### config.mk
export PLATFORM = ihp-sg13g2
export DESIGN_NAME = seq_mul8_ctrl
export DESIGN_NICKNAME = d
export VERILOG_FILES = /design/src/rtl/seq_mul8_ctrl_pkg.sv /design/src/rtl/seq_mul8_ctrl_mul4_core.sv /design/src/rtl/seq_mul8_ctrl.sv
export SDC_FILE = /design/constraint.sdc
export NUM_CORES = 1
export LEC_CHECK = 0
export BUFFER_PORTS_ARGS = -buffer_cell sg13g2_buf_2
export CAP_MARGIN = 20
export CORE_MARGIN = 20
export CORE_UTILIZATION = 40
export DETAILED_ROUTE_END_ITERATION = 10
export GPL_TIMING_DRIVEN = 1
export HOLD_SLACK_MARGIN = 0.03
export PLACE_DENSITY = 0.63
export SLEW_MARGIN = 20
export SYNTH_ARGS = -nofsm -noshare
export SYNTH_HDL_FRONTEND = slang
export SYNTH_HIERARCHICAL = 1
export SYNTH_SLANG_ARGS = --single-unit
### constraint.sdc
create_clock -name clk -period 5.5 [get_ports clk]
set_input_delay 0.275 -clock clk [delete_from_list [all_inputs] [get_ports clk]]
set_output_delay 0.275 -clock clk [all_outputs]
set_load 0.1 [all_outputs]
### src/rtl/seq_mul8_ctrl_pkg.sv
// Shared types and constants for the sequential 8x8 multiplier controller.
package seq_mul8_ctrl_pkg;

  typedef enum logic [2:0] {
    ST_IDLE = 3'd0,
    ST_PP0  = 3'd1,
    ST_PP1  = 3'd2,
    ST_PP2  = 3'd3,
    ST_PP3  = 3'd4,
    ST_DONE = 3'd5
  } state_t;

  // Left shift applied to each partial product before accumulation.
  localparam logic [3:0] PP0_SHIFT = 4'd0;
  localparam logic [3:0] PP1_SHIFT = 4'd4;
  localparam logic [3:0] PP2_SHIFT = 4'd4;
  localparam logic [3:0] PP3_SHIFT = 4'd8;

  // Value presented when the 17-bit accumulator overflows 16 bits.
  localparam logic [15:0] SAT_VALUE = 16'hFFFF;

  // Clamp the 17-bit accumulator to a 16-bit product.
  function automatic logic [15:0] sat16(input logic [16:0] acc);
    logic [15:0] res;
    if (acc[16]) begin
      res = SAT_VALUE;
    end else begin
      res = acc[15:0];
    end
    return res;
  endfunction

endpackage

### src/rtl/seq_mul8_ctrl_mul4_core.sv
// Purely combinational 4x4 multiplier core, exact or approximate.
// The approximate table forces the two LSBs of every non-zero product high,
// so its outputs can exceed the exact product (15*15 gives 227, not 225).
module mul4_core #(
  parameter bit APPROX = 1'b1
) (
  input  logic [3:0] x,
  input  logic [3:0] y,
  output logic [7:0] prod
);

  logic [7:0] exact_s;

  assign exact_s = {4'd0, x} * {4'd0, y};

  // Select exact product or the rounded-up approximate table entry.
  always_comb begin
    prod = exact_s;
    if (APPROX && (exact_s != 8'd0)) begin
      prod = {exact_s[7:2], 2'b11};
    end else begin
      prod = exact_s;
    end
  end

endmodule

### src/rtl/seq_mul8_ctrl.sv
// Sequential 8x8 multiplier: four nibble partial products through one
// shared 4x4 core, 17-bit accumulation, saturated 16-bit result with
// valid/ready handshakes on both sides.
module seq_mul8_ctrl
  import seq_mul8_ctrl_pkg::*;
#(
  parameter bit APPROX    = 1'b1,
  parameter bit ZERO_SKIP = 1'b1
) (
  input  logic        clk,
  input  logic        rst_n,
  input  logic        in_valid,
  output logic        in_ready,
  input  logic [7:0]  a,
  input  logic [7:0]  b,
  output logic        out_valid,
  input  logic        out_ready,
  output logic [15:0] p,
  output logic        busy,
  output logic [15:0] ops_done
);

  state_t      state_r;
  logic [7:0]  a_r;
  logic [7:0]  b_r;
  logic [16:0] acc_r;
  logic [15:0] p_r;
  logic        out_valid_r;
  logic        in_ready_r;
  logic        busy_r;
  logic [15:0] ops_done_r;

  logic [3:0]  core_x_s;
  logic [3:0]  core_y_s;
  logic [3:0]  shift_s;
  logic [7:0]  core_p_s;
  logic [16:0] pp_term_s;
  logic [16:0] acc_sum_s;

  mul4_core #(.APPROX(APPROX)) u_core (
    .x    (core_x_s),
    .y    (core_y_s),
    .prod (core_p_s)
  );

  // Pick operand nibbles and partial-product shift from the current state.
  always_comb begin
    core_x_s = 4'd0;
    core_y_s = 4'd0;
    shift_s  = 4'd0;
    case (state_r)
      ST_PP0: begin
        core_x_s = a_r[3:0];
        core_y_s = b_r[3:0];
        shift_s  = PP0_SHIFT;
      end
      ST_PP1: begin
        core_x_s = a_r[7:4];
        core_y_s = b_r[3:0];
        shift_s  = PP1_SHIFT;
      end
      ST_PP2: begin
        core_x_s = a_r[3:0];
        core_y_s = b_r[7:4];
        shift_s  = PP2_SHIFT;
      end
      ST_PP3: begin
        core_x_s = a_r[7:4];
        core_y_s = b_r[7:4];
        shift_s  = PP3_SHIFT;
      end
      default: begin
        core_x_s = 4'd0;
        core_y_s = 4'd0;
        shift_s  = 4'd0;
      end
    endcase
  end

  assign pp_term_s = {9'd0, core_p_s} << shift_s;
  assign acc_sum_s = acc_r + pp_term_s;

  // Controller FSM with all handshake and status outputs registered.
  always_ff @(posedge clk or negedge rst_n) begin
    if (!rst_n) begin
      state_r     <= ST_IDLE;
      a_r         <= 8'd0;
      b_r         <= 8'd0;
      acc_r       <= 17'd0;
      p_r         <= 16'd0;
      out_valid_r <= 1'b0;
      in_ready_r  <= 1'b1;
      busy_r      <= 1'b0;
      ops_done_r  <= 16'd0;
    end else begin
      case (state_r)
        ST_IDLE: begin
          if (in_valid) begin
            a_r        <= a;
            b_r        <= b;
            acc_r      <= 17'd0;
            in_ready_r <= 1'b0;
            busy_r     <= 1'b1;
            state_r    <= ST_PP0;
          end
        end
        ST_PP0: begin
          // A zero operand makes the product zero: skip the remaining passes.
          if (ZERO_SKIP && ((a_r == 8'd0) || (b_r == 8'd0))) begin
            acc_r       <= 17'd0;
            p_r         <= 16'd0;
            out_valid_r <= 1'b1;
            state_r     <= ST_DONE;
          end else begin
            acc_r   <= acc_sum_s;
            state_r <= ST_PP1;
          end
        end
        ST_PP1: begin
          acc_r   <= acc_sum_s;
          state_r <= ST_PP2;
        end
        ST_PP2: begin
          acc_r   <= acc_sum_s;
          state_r <= ST_PP3;
        end
        ST_PP3: begin
          acc_r       <= acc_sum_s;
          p_r         <= sat16(acc_sum_s);
          out_valid_r <= 1'b1;
          state_r     <= ST_DONE;
        end
        ST_DONE: begin
          if (out_ready) begin
            out_valid_r <= 1'b0;
            in_ready_r  <= 1'b1;
            busy_r      <= 1'b0;
            ops_done_r  <= ops_done_r + 16'd1;
            state_r     <= ST_IDLE;
          end
        end
        default: begin
          state_r     <= ST_IDLE;
          out_valid_r <= 1'b0;
          in_ready_r  <= 1'b1;
          busy_r      <= 1'b0;
        end
      endcase
    end
  end

  assign in_ready  = in_ready_r;
  assign out_valid = out_valid_r;
  assign p         = p_r;
  assign busy      = busy_r;
  assign ops_done  = ops_done_r;

endmodule

==> metrics.cfg, run 1 <==
[worst_setup_path]
cp.arrival_ps = 5150
worst_path_max_delay_cell = a221oi_1
path_delay_family = compound AO/OA/AOI/OAI gates
crit_fanout = 8
r2r-end = p[11]
crit_buf_inv = 4
timing.rr.start = state_r[1]
cpPeakStageDelay_ps = 400
startpoint_type = flip-flop
cp.depth = 27
cp-endpoint = p[11]
r2r_slack_ps = 540
rr_worst_depth = 27
endpoint_kind = flip-flop
worst_ep_required_time_ps = 5680
critPathKind = flip-flop to flip-flop
cp-startpoint = state_r[1]

[pwr]
max-vdd-ir-drop_mv = 4.22
p_leak_nw = 811
powerDensity_nw_per_um2 = 324

[clock_network]
cts_hold_buffers = 0
clock_latency_ps = 310
root_buffer = buf_8
post-cts-setup-buffer-count = 0
numClockSinks = 71
numCtsBuffers = 17
htree_levels = 4
clk_pin_slew_ps = 30
cts_buffer_depth = 2
cts_resized = 0
tritoncts = done

[floorplanning]
die_area_um2 = 36900
ioPinCount = 55
initial_utilization_pct = 41.3
nWellTaps = 0
placeableCoreArea_um2 = 22400
die_x_um = 192
rows = 39
die-height_um = 192

[sta]
tns_ps = 0
tightest_slew_ps = 545
whs_ps = 171
clock.fmax_ghz = 0.201
drv_fanout = 1
rsz0062_at_grt = no
setup_violations = 0
layout_setup_ws_ps = 536
finalCriticalPeriod_ps = 4960
slew_viol_final = 0
max_slew_margin_pct = 78.2
skew_ps = 27.6
finalHoldViolCount = 0
min_period_over_period_pct = 90.3

[layout]
antenna_cells = 0
fillers = 1360
nets = 724
syn_to_final_growth_pct = 11.1
drive_above_1_share_pct = 11.3
layout.cells.non_filler = 711

[placed_design]
portBuffers = 54
post-place-ws_ps = 632
placed_cells = 685
dp_hpwl_um = 14500
place_congestion = 0.519

[grt]
grt_pass1_vias = 4783
grt_pass1_wl_um = 29600
antenna_found_initial = 0
grt_max_degree = 17
grt_use_total_pct = 6.92
overflow = 0

[detailed_routing]
drt.antenna.violating_nets = 0
wl_per_cell_um = 25.7
first_pass_iters = 4
totalWireLength_um = 18300
post_drt_via_cell_ratio = 6.66
drc = 0
first_iter_violations = 285
vias = 4734

[synthesis]
synth_xor_area_share_pct = 8.95
synth_cells = 633
synth_area_um2 = 9240
synth_mux_area_share_pct = 3.73
yosys.area_share.simple_pct = 22.5
synth_warnings = 4
synth_compound_area_share_pct = 18.7
yosysUniqueCellTypes = 37
synth-seq-cells = 71
synth_flop_cell = dfrbpq_1
postSynthAreaPerCell_um2 = 14.6
synth_nets = 653
ys_seq_area_share_pct = 37.6
synth_comb_area_leader = simple AND/OR/NAND/NOR gates

[outcome]
status = finished, violations left
violations = max-fanout violations

[hold_path]
whs_path_depth = 2
hp-class = input port to flip-flop

[job]
maxCapViolations = 0

[placed cells by master, fill, tap and decap left out]
cell type,instances
and4_2,1
xor2_1,18
buf_2,54
a21oi_2,1
nand4_1,8
a221oi_1,19
nor4_1,7
and2_2,1
nor2_1,47
and3_1,5
nand3b_1,7
buf_16,16
a22oi_1,38
nand2_2,1
nor3_1,12
nand2b_1,8
o21ai_1,61
mux2_1,19
buf_1,51
nor2b_2,2
a21oi_1,35
xnor2_1,39
a21o_1,12
and2_1,23
nand3_1,16
or2_1,8
or4_1,1
buf_8,1
nand2_1,70
dfrbpq_1,71
inv_2,1
and4_1,3
nor2_2,2
inv_1,36
nor2b_1,14
or3_1,3
[worst register-to-register path: cells and delay by family (launching register included)]
kind,cells,stage delay [ps]
AO/OA/AOI/OAI,10,2000
XOR/XNOR,2,440
buffers and inverters,4,680
flip-flops,1,200
AND/OR/NAND/NOR,11,1570
[through the flow]
step                cell area, um^2  power (mW)  util (%)
floorplan                      9240        2.42         -
global placement               9470        2.66      42.4
detailed placement             9470        2.69      42.4
CTS                           10300        3.33      45.9
global route                  10300        3.54      45.9
finish                        10300        3.33      45.9
[routing by layer]
metal | wire length (um) | up-vias | GRT usage (%)
Metal3 | 8570 | 123 | 11.5
Metal1 | - | 2400 | -
Metal2 | 9150 | 2209 | 16.7
Metal4 | 572 | 2 | 0.0244
Metal5 | 16 | - | 0
[registers in the layout (all words and copies together), names as in the netlist, 3 cells and up]
| signal | count |
|---|---|
| ops_done | 16 |
| a_r | 8 |
| p | 16 |
| b_r | 8 |
| acc_r | 17 |
| state_r | 3 |
[synthesized netlist by cell type (2+ instances only)]
cell type	count	area share, %
o21ai_1	61	6.0
or3_1	3	0.41
nor2b_1	14	1.4
xnor2_1	39	6.1
buf_8	8	2.0
a21o_1	12	1.6
inv_1	27	1.6
nand4_1	8	0.94
nor2b_2	2	0.27
nand3b_1	7	0.96
nand2_1	70	5.5
a221oi_1	19	3.0
a21oi_1	35	3.4
buf_1	28	2.2
xor2_1	18	2.8
nor4_1	7	0.82
or2_1	8	0.79
nor2_2	2	0.24
and3_1	5	0.69
and4_1	3	0.47
a22oi_1	38	4.5
nand2b_1	8	0.79
nor2_1	47	3.7
buf_4	9	1.4
mux2_1	19	3.7
nand3_1	16	1.6
buf_2	7	0.69
and2_1	23	2.3
nor3_1	12	1.2
dfrbpq_1	71	38
[report_power, final]
group | switching, mW | internal (mW) | total [mW]
combinational | 1.07 | 0.541 | 1.61
clock | 0.182 | 0.440 | 0.623
sequential | 0.118 | 0.973 | 1.09
total | 1.37 | 1.95 | 3.33
[kinds of logic (layout without fill, tap and decap cells)]
| family | count (synthesis) | after routing |
|---|---|---|
| XOR/XNOR | 57 | 57 |
| buffers and inverters | 81 | 159 |
| AND/OR/NAND/NOR | 239 | 239 |
| flip-flops | 71 | 71 |
| AO/OA/AOI/OAI | 166 | 166 |
| multiplexers | 19 | 19 |
[area by class of cell]
| class | instances | area [um^2] | area share [%] |
|---|---|---|---|
| Multi-Input combinational cell | 481 | 4980 | 48.5 |
| Sequential cell | 71 | 3480 | 33.9 |
| Clock buffer | 17 | 749 | 7.30 |
| Clock inverter | 9 | 49.0 | 0.477 |
| Inverter | 28 | 154 | 1.50 |
| Timing Repair Buffer | 105 | 860 | 8.37 |
[worst min path at each step]
| stage | end | start | slack [ps] |
|---|---|---|---|
| floorplan | in_ready | in_ready | 270 |
| global placement | ops_done[15] | ops_done[15] | 270 |
| detailed placement | ops_done[15] | ops_done[15] | 270 |
| CTS | b_r[1] | b[1] | 150 |
| global route | b_r[1] | b[1] | 140 |
| finish | b_r[1] | b[1] | 170 |
Power figures use the tool's default switching activity.
==> inputs of run 2 (changes only) <==
- BUFFER_PORTS_ARGS: -buffer_cell sg13g2_buf_2 -> unset
- CORE_MARGIN: 20 -> 22
- DONT_BUFFER_PORTS: unset -> 1
- PLACE_DENSITY: 0.63 -> 0.6
==> metrics.cfg, run 2 (same netlist as run 1, synthesis figures left out) <==
[grt]
use_metal3_pct = 9.77  ; -1.8 points
use_metal4_pct = 0.312  ; +0.29 points
top_usage_layer = Metal2
grtUsagemetal2_pct = 15.9  ; -0.77 points
grt_max_degree = 72  ; +55
grt_pass1_wl_um = 28300  ; -4.1%
overflow = 0  ; unchanged
grt_use_total_pct = 6.32  ; -0.60 points
antenna_found_initial = 0  ; unchanged
grt_pass1_vias = 4375  ; -8.5%

[layout]
fin_area_um2 = 9730  ; -5.3%
nets = 662  ; -8.6%
final_common_cell = dfrbpq_1
seq_area_um2 = 3480  ; unchanged
largest_reg_flops = 17  ; unchanged
drive_above_1_share_pct = 4.31  ; -6.9 points
layout.cells.non_filler = 649  ; -8.7%
antenna_cells = 0  ; unchanged
max_flop_register = acc_r
fillers = 1374  ; +1.0%
final_cell_mix = 71 x dfrbpq_1, 70 x nand2_1, 61 x o21ai_1
multi_input_area_um2 = 4980  ; unchanged
syn_to_final_growth_pct = 5.22

[detailed_routing]
wl_per_cell_um = 27.5  ; +6.9%
wl_metal3_um = 7760  ; -9.5%
drc = 0  ; unchanged
first_pass_iters = 4  ; unchanged
route.metal4.wl_um = 862  ; +51%
post_drt_via_cell_ratio = 6.89  ; +3.5%
first_iter_violations = 273  ; -4.2%
vias = 4471  ; -5.6%
drt.antenna.violating_nets = 0  ; unchanged
wl_metal2_um = 9240  ; +1.0%
totalWireLength_um = 17900  ; -2.4%

[outcome]
violations = max-fanout violations
status = finished, violations left

[sta]
drv_fanout = 1  ; unchanged
setup_violations = 0  ; unchanged
slew_viol_final = 0  ; unchanged
rsz0062_at_grt = no
max_slew_margin_pct = 80.1  ; +1.9 points
tns_ps = 0  ; unchanged
finalCriticalPeriod_ps = 5030  ; +65.3 ps
skew_ps = 15.3  ; -12.2 ps
finalHoldViolCount = 0  ; unchanged
min_period_over_period_pct = 91.4  ; +1.2 points
tightest_slew_ps = 499  ; -46.5 ps
clock.fmax_ghz = 0.199  ; -1.3%

[floorplanning]
die_area_um2 = 38400  ; +4.2%
nWellTaps = 0  ; unchanged
die_x_um = 196  ; +2.1%
rows = 40  ; +2.6%
die-height_um = 196  ; +2.1%
initial_utilization_pct = 40.3  ; -1.0 points
placeableCoreArea_um2 = 22900  ; +2.6%
ioPinCount = 55  ; unchanged

[worst_setup_path]
cp-startpoint = state_r[1]
worst_ep_required_time_ps = 5670  ; about the same
endpoint_kind = flip-flop
startpoint_type = flip-flop
critPathKind = flip-flop to flip-flop
timing.rr.start = state_r[1]
cp.arrival_ps = 5200  ; +50 ps
crit_fanout = 8  ; unchanged
r2r_slack_ps = 470  ; -70 ps

[placed_design]
place_congestion = 0.521  ; +0.31%
placed_area_um2 = 8900  ; -6.0%
dp_hpwl_um = 13900  ; -4.0%
placed_cells = 620  ; -9.5%
portBuffers = 0  ; -100%

[pwr]
p_int_mw = 1.91  ; -2.3%
power_frac_seq_pct = 42.2  ; +9.4 points
power_frac_comb_pct = 38.6  ; -9.9 points
p_clk_share_pct = 19.2  ; +0.5 points
powerDensity_nw_per_um2 = 332  ; +2.7%
switchingPower_mw = 1.32  ; -3.4%
swShare_pct = 40.9  ; -0.28 points
max-vdd-ir-drop_mv = 3.10  ; -27%
p_leak_nw = 884  ; +9.1%

[clock_network]
clk_pin_slew_ps = 30  ; about the same
cts_hold_buffers = 0  ; unchanged
tritoncts = done
root_buffer = buf_8
cts_buffer_depth = 2  ; unchanged
numCtsBuffers = 17  ; unchanged
numClockSinks = 71  ; unchanged
clock_latency_ps = 300  ; about the same
htree_levels = 4  ; unchanged

[job]
maxCapViolations = 0  ; unchanged

[hold_path]
hp-class = input port to async pin

==> run 2: cell types whose count changed in the layout (fill, tap and decap cells not counted), sizes merged <==
cell | before | now
buf | 122 | 60
==> run 2: per-layer routing <==
metal   part of all wire [%]  up-vias
Metal5                     0        -
Metal4                   4.8        0
Metal3                    43      117
Metal2                    52     2069
Metal1                     -     2285
==> run 2: repair_timing <==
item                                   CTS  global route
endpoints found under the hold margin    0             0
setup buffers                            0             3
setup endpoints to repair                0            16
resized for setup                        0             0
==> run 2: worst paths after layout <==
kind,endpoint,depth (start not counted)
hold reg to reg,in_ready,2
min in group clk,ops_done[0],2
max in group asynchronous,a_r[6],0
setup / recovery,p[2],26
setup reg to reg,p[2],26
hold / removal,acc_r[2],0
==> run 2: worst max-delay path: stages, from the launching register on <==
cell and delay, ps:
dfrbpq_1 250, buf_1 180, nor2b_1 280, or2_1 180, a22oi_1 80, o21ai_1 280
buf_1 190, and2_1 140, nor4_1 60, a221oi_1 250, xnor2_1 210, a22oi_1 150
or2_1 150, xnor2_1 300, o21ai_1 110, a221oi_1 360, xor2_1 190, and3_1 140
nand3_1 250, a21oi_2 120, a221oi_1 100, buf_2 130, nand3b_1 170, mux2_1 180
and4_2 210, buf_1 160, a22oi_1 110
==> run 2: metrics by stage <==
stage / worst slack (ps) / util (%) / hold WS, ps / power, mW
floorplan: 1370 / - / 272 / 2.42
global placement: 580 / 38.8 / 290 / 2.59
detailed placement: 352 / 38.8 / 296 / 2.62
CTS: 346 / 42.3 / 94.4 / 3.25
global route: 13.8 / 42.4 / 102 / 3.45
finish: 470 / 42.4 / 95.1 / 3.23
==> run 2: cell type report <==
cell class	count	share of cell area [%]
inverters	28	1.59
clock inverters	9	0.504
multi-input cells	481	51.2
flip-flops and latches	71	35.8
repair buffers	43	3.25
clock buffers	17	7.70
==> run 2: power by group through the flow <==
stage / clock [mW] / sequential (mW) / combinational, mW
6_report: 0.621 / 1.37 / 1.25
2_1_floorplan: 0 / 1.31 / 1.11
4_1_cts: 0.632 / 1.37 / 1.25
5_1_grt: 0.656 / 1.39 / 1.40
3_5_place_dp: 0 / 1.38 / 1.24
3_3_place_gp: 0 / 1.37 / 1.21
==> inputs of run 3 (changes only) <==
--- a/config.mk
+++ b/config.mk
@@ -6,4 +6,5 @@
 export NUM_CORES = 1
 export LEC_CHECK = 0
+export ABC_AREA = 1
 export CAP_MARGIN = 20
 export CORE_MARGIN = 22
@@ -13,5 +14,5 @@
 export GPL_TIMING_DRIVEN = 1
 export HOLD_SLACK_MARGIN = 0.03
-export PLACE_DENSITY = 0.6
+export PLACE_DENSITY = 0.63
 export SLEW_MARGIN = 20
 export SYNTH_ARGS = -nofsm -noshare
==> constraint.sdc (replaced) <==
create_clock -name clk -period 4.5 [get_ports clk]
set_input_delay 0.675 -clock clk [delete_from_list [all_inputs] [get_ports clk]]
set_output_delay 0.675 -clock clk [all_outputs]
set_load 0.1 [all_outputs]
==> metrics.cfg, run 3 <==
[synthesis]
synth_area_um2 = 7960  ; -14%
ys_seq_area_share_pct = 43.7  ; +6.1 points
synth_area_leaders = dfrbpq_1 44%, nand2_1 11%, nand2_2 8.1%
synth_largest_area_cell = dfrbpq_1
ys_top_cells_by_count = 126 x nand2_1, 71 x dfrbpq_1, 59 x nand2_2
synth_nets = 580  ; -11%
yosysUniqueCellTypes = 30  ; -19%
synth_most_common_cell = nand2_1
synth_top_area_share_pct = 43.7  ; +6.1 points
synth-seq-cells = 71  ; unchanged
synth_flop_cell = dfrbpq_1
synth_warnings = 4  ; unchanged
synth_cells = 560  ; -12%
postSynthAreaPerCell_um2 = 14.2  ; -2.6%

[layout]
syn_to_final_growth_pct = 12.0
fillers = 1191  ; -13%
final_cell_mix = 122 x nand2_1, 70 x dfrbpq_1, 64 x inv_1
layout.cells.non_filler = 617  ; -4.9%
drive_above_1_share_pct = 17.0  ; +13 points
fin_area_um2 = 8910  ; -8.4%
nets = 630  ; -4.8%
max_flop_register = acc_r
final_common_cell = nand2_1
largest_reg_flops = 17  ; unchanged
final_util_pct = 45.3  ; +2.9 points
antenna_cells = 0  ; unchanged

[detailed_routing]
first_iter_violations = 194  ; -29%
first_pass_iters = 4  ; unchanged
vias = 3586  ; -20%
post_drt_via_cell_ratio = 5.81  ; -16%
drc = 0  ; unchanged
wl_metal2_um = 7120  ; -23%
wl_metal3_um = 6510  ; -16%
drt.antenna.violating_nets = 0  ; unchanged
wl_per_cell_um = 22.5  ; -18%
route.metal4.wl_um = 281  ; -67%
totalWireLength_um = 13900  ; -22%

[clock_network]
htree_levels = 4  ; unchanged
numClockSinks = 71  ; unchanged
cts_buffer_depth = 2  ; unchanged
clk_pin_slew_ps = 30  ; about the same
root_buffer = buf_8
numCtsBuffers = 17  ; unchanged
cts_hold_buffers = 0  ; unchanged
clock_latency_ps = 290  ; about the same
tritoncts = done

[floorplanning]
placeableCoreArea_um2 = 19700  ; -14%
rows = 37  ; -7.5%
die-height_um = 185  ; -5.6%
nWellTaps = 0  ; unchanged
ioPinCount = 55  ; unchanged
die_area_um2 = 34300  ; -11%
die_x_um = 185  ; -5.6%
initial_utilization_pct = 40.5  ; +0.17 points

[worst_setup_path]
endpoint_kind = flip-flop
worst_path_max_delay_cell = dfrbpq_2
startpoint_type = flip-flop
r2r_slack_ps = 280  ; -190 ps
cpMostUsedCell = buf_1
cp.arrival_ps = 4400  ; -800 ps
cpPeakStageDelay_ps = 210  ; -150 ps
critPathKind = flip-flop to flip-flop
worst_ep_required_time_ps = 4670  ; -1000 ps
crit_fanout = 5  ; -3

[sta]
whs_ps = 290  ; +195 ps
tightest_slew_ps = 485  ; -14.2 ps
drv_fanout = 1  ; unchanged
max_slew_margin_pct = 80.7  ; +0.57 points
skew_ps = 8.09  ; -7.23 ps
finalCriticalPeriod_ps = 4220  ; -806 ps
clock.fmax_ghz = 0.237  ; +19%
finalHoldViolCount = 0  ; unchanged
tns_ps = 0  ; unchanged
setup_violations = 0  ; unchanged
slew_viol_final = 0  ; unchanged
min_period_over_period_pct = 93.9  ; +2.4 points

[pwr]
p_leak_nw = 722  ; -18%
max-vdd-ir-drop_mv = 16.9  ; +450%
powerDensity_nw_per_um2 = 445  ; +34%

[grt]
antenna_found_initial = 0  ; unchanged
grt_use_total_pct = 5.47  ; -0.85 points
overflow = 0  ; unchanged
grt_pass1_wl_um = 21400  ; -24%
grt_max_degree = 72  ; unchanged
grt_pass1_vias = 3564  ; -19%

[placed_design]
place_congestion = 0.518  ; -0.58%
placed_cells = 562  ; -9.4%
placed_area_um2 = 7860  ; -12%
dp_hpwl_um = 10400  ; -26%
portBuffers = 0  ; unchanged

[job]
maxCapViolations = 0  ; unchanged

[outcome]
status = finished, violations left
violations = max-fanout violations

[hold_path]
hp-class = flip-flop to flip-flop

==> run 3: changes by cell type after synthesis, moves of 11 or more <==
cell,change
nand2_1,+56
a221oi_1,-18
buf_1,-22
a21o_1,-12
o21ai_1,-26
nand3_1,+11
nand2_2,+58
a22oi_1,-33
a21oi_1,-11
inv_1,+31
and2_1,-21
==> run 3: cell type report <==
type	instances	area [um^2]	area share, %
clock buffer	17	749	8.41
clock inverter	9	49.0	0.550
inverter	63	357	4.01
multi-input combinational	413	3950	44.3
sequential	71	3480	39.0
timing repair buffer	44	327	3.66
==> run 3: cell families after synthesis <==
kind of cell | share of synthesized area [%]
XOR/XNOR | 7.48
multiplexers | 2.28
AO/OA/AOI/OAI | 7.77
flip-flops | 43.7
AND/OR/NAND/NOR | 31.7
buffers and inverters | 7.09
==> run 3: final timing paths <==
kind | from | to | cells past startpoint
setup / recovery | state_r[0] | p[2] | 53
hold reg to reg | acc_r[6] | acc_r[6] | 2
min in group asynchronous | rst_n | ops_done[3] | 0
max in group asynchronous | rst_n | acc_r[9] | 0
setup reg to reg | state_r[0] | p[2] | 53
hold / removal | acc_r[6] | acc_r[6] | 2
==> run 3: per-layer routing <==
| layer | track usage [%] | vias to the layer above | part of all wire (%) |
|---|---|---|---|
| Metal2 | 12.9 | 1608 | 51 |
| Metal5 | 0 | - | 0 |
| Metal3 | 9.40 | 55 | 47 |
| Metal1 | - | 1923 | - |
| Metal4 | 0 | 0 | 2.0 |
==> run 3: stage by stage <==
step                worst slack [ps]  total power [mW]
finish                           276              3.96
global placement                 349              2.97
global route                    -119              4.23
detailed placement               151              3.00
floorplan                        713              2.76
CTS                              139              3.79
==> run 3: worst max-delay path, delay by kind of cell, from the launching register on <==
kind                   cells  cell delay, ps
buffers and inverters     30            2120
AND/OR/NAND/NOR           16            1040
AO/OA/AOI/OAI              5             480
XOR/XNOR                   2             240
flip-flops                 1             210
==> run 3: timing repair <==
item / in CTS / in global routing
resized for setup: 0 / 14
endpoints found under the hold margin: 0 / 0
endpoints found under the setup margin: 0 / 18
setup buffers: 0 / 29
==> run 3: report_power, final <==
group | internal (mW) | total, mW | switching [mW]
Sequential | 1.20 | 1.59 | 0.392
Clock | 0.537 | 0.763 | 0.226
Combinational | 0.660 | 1.61 | 0.950
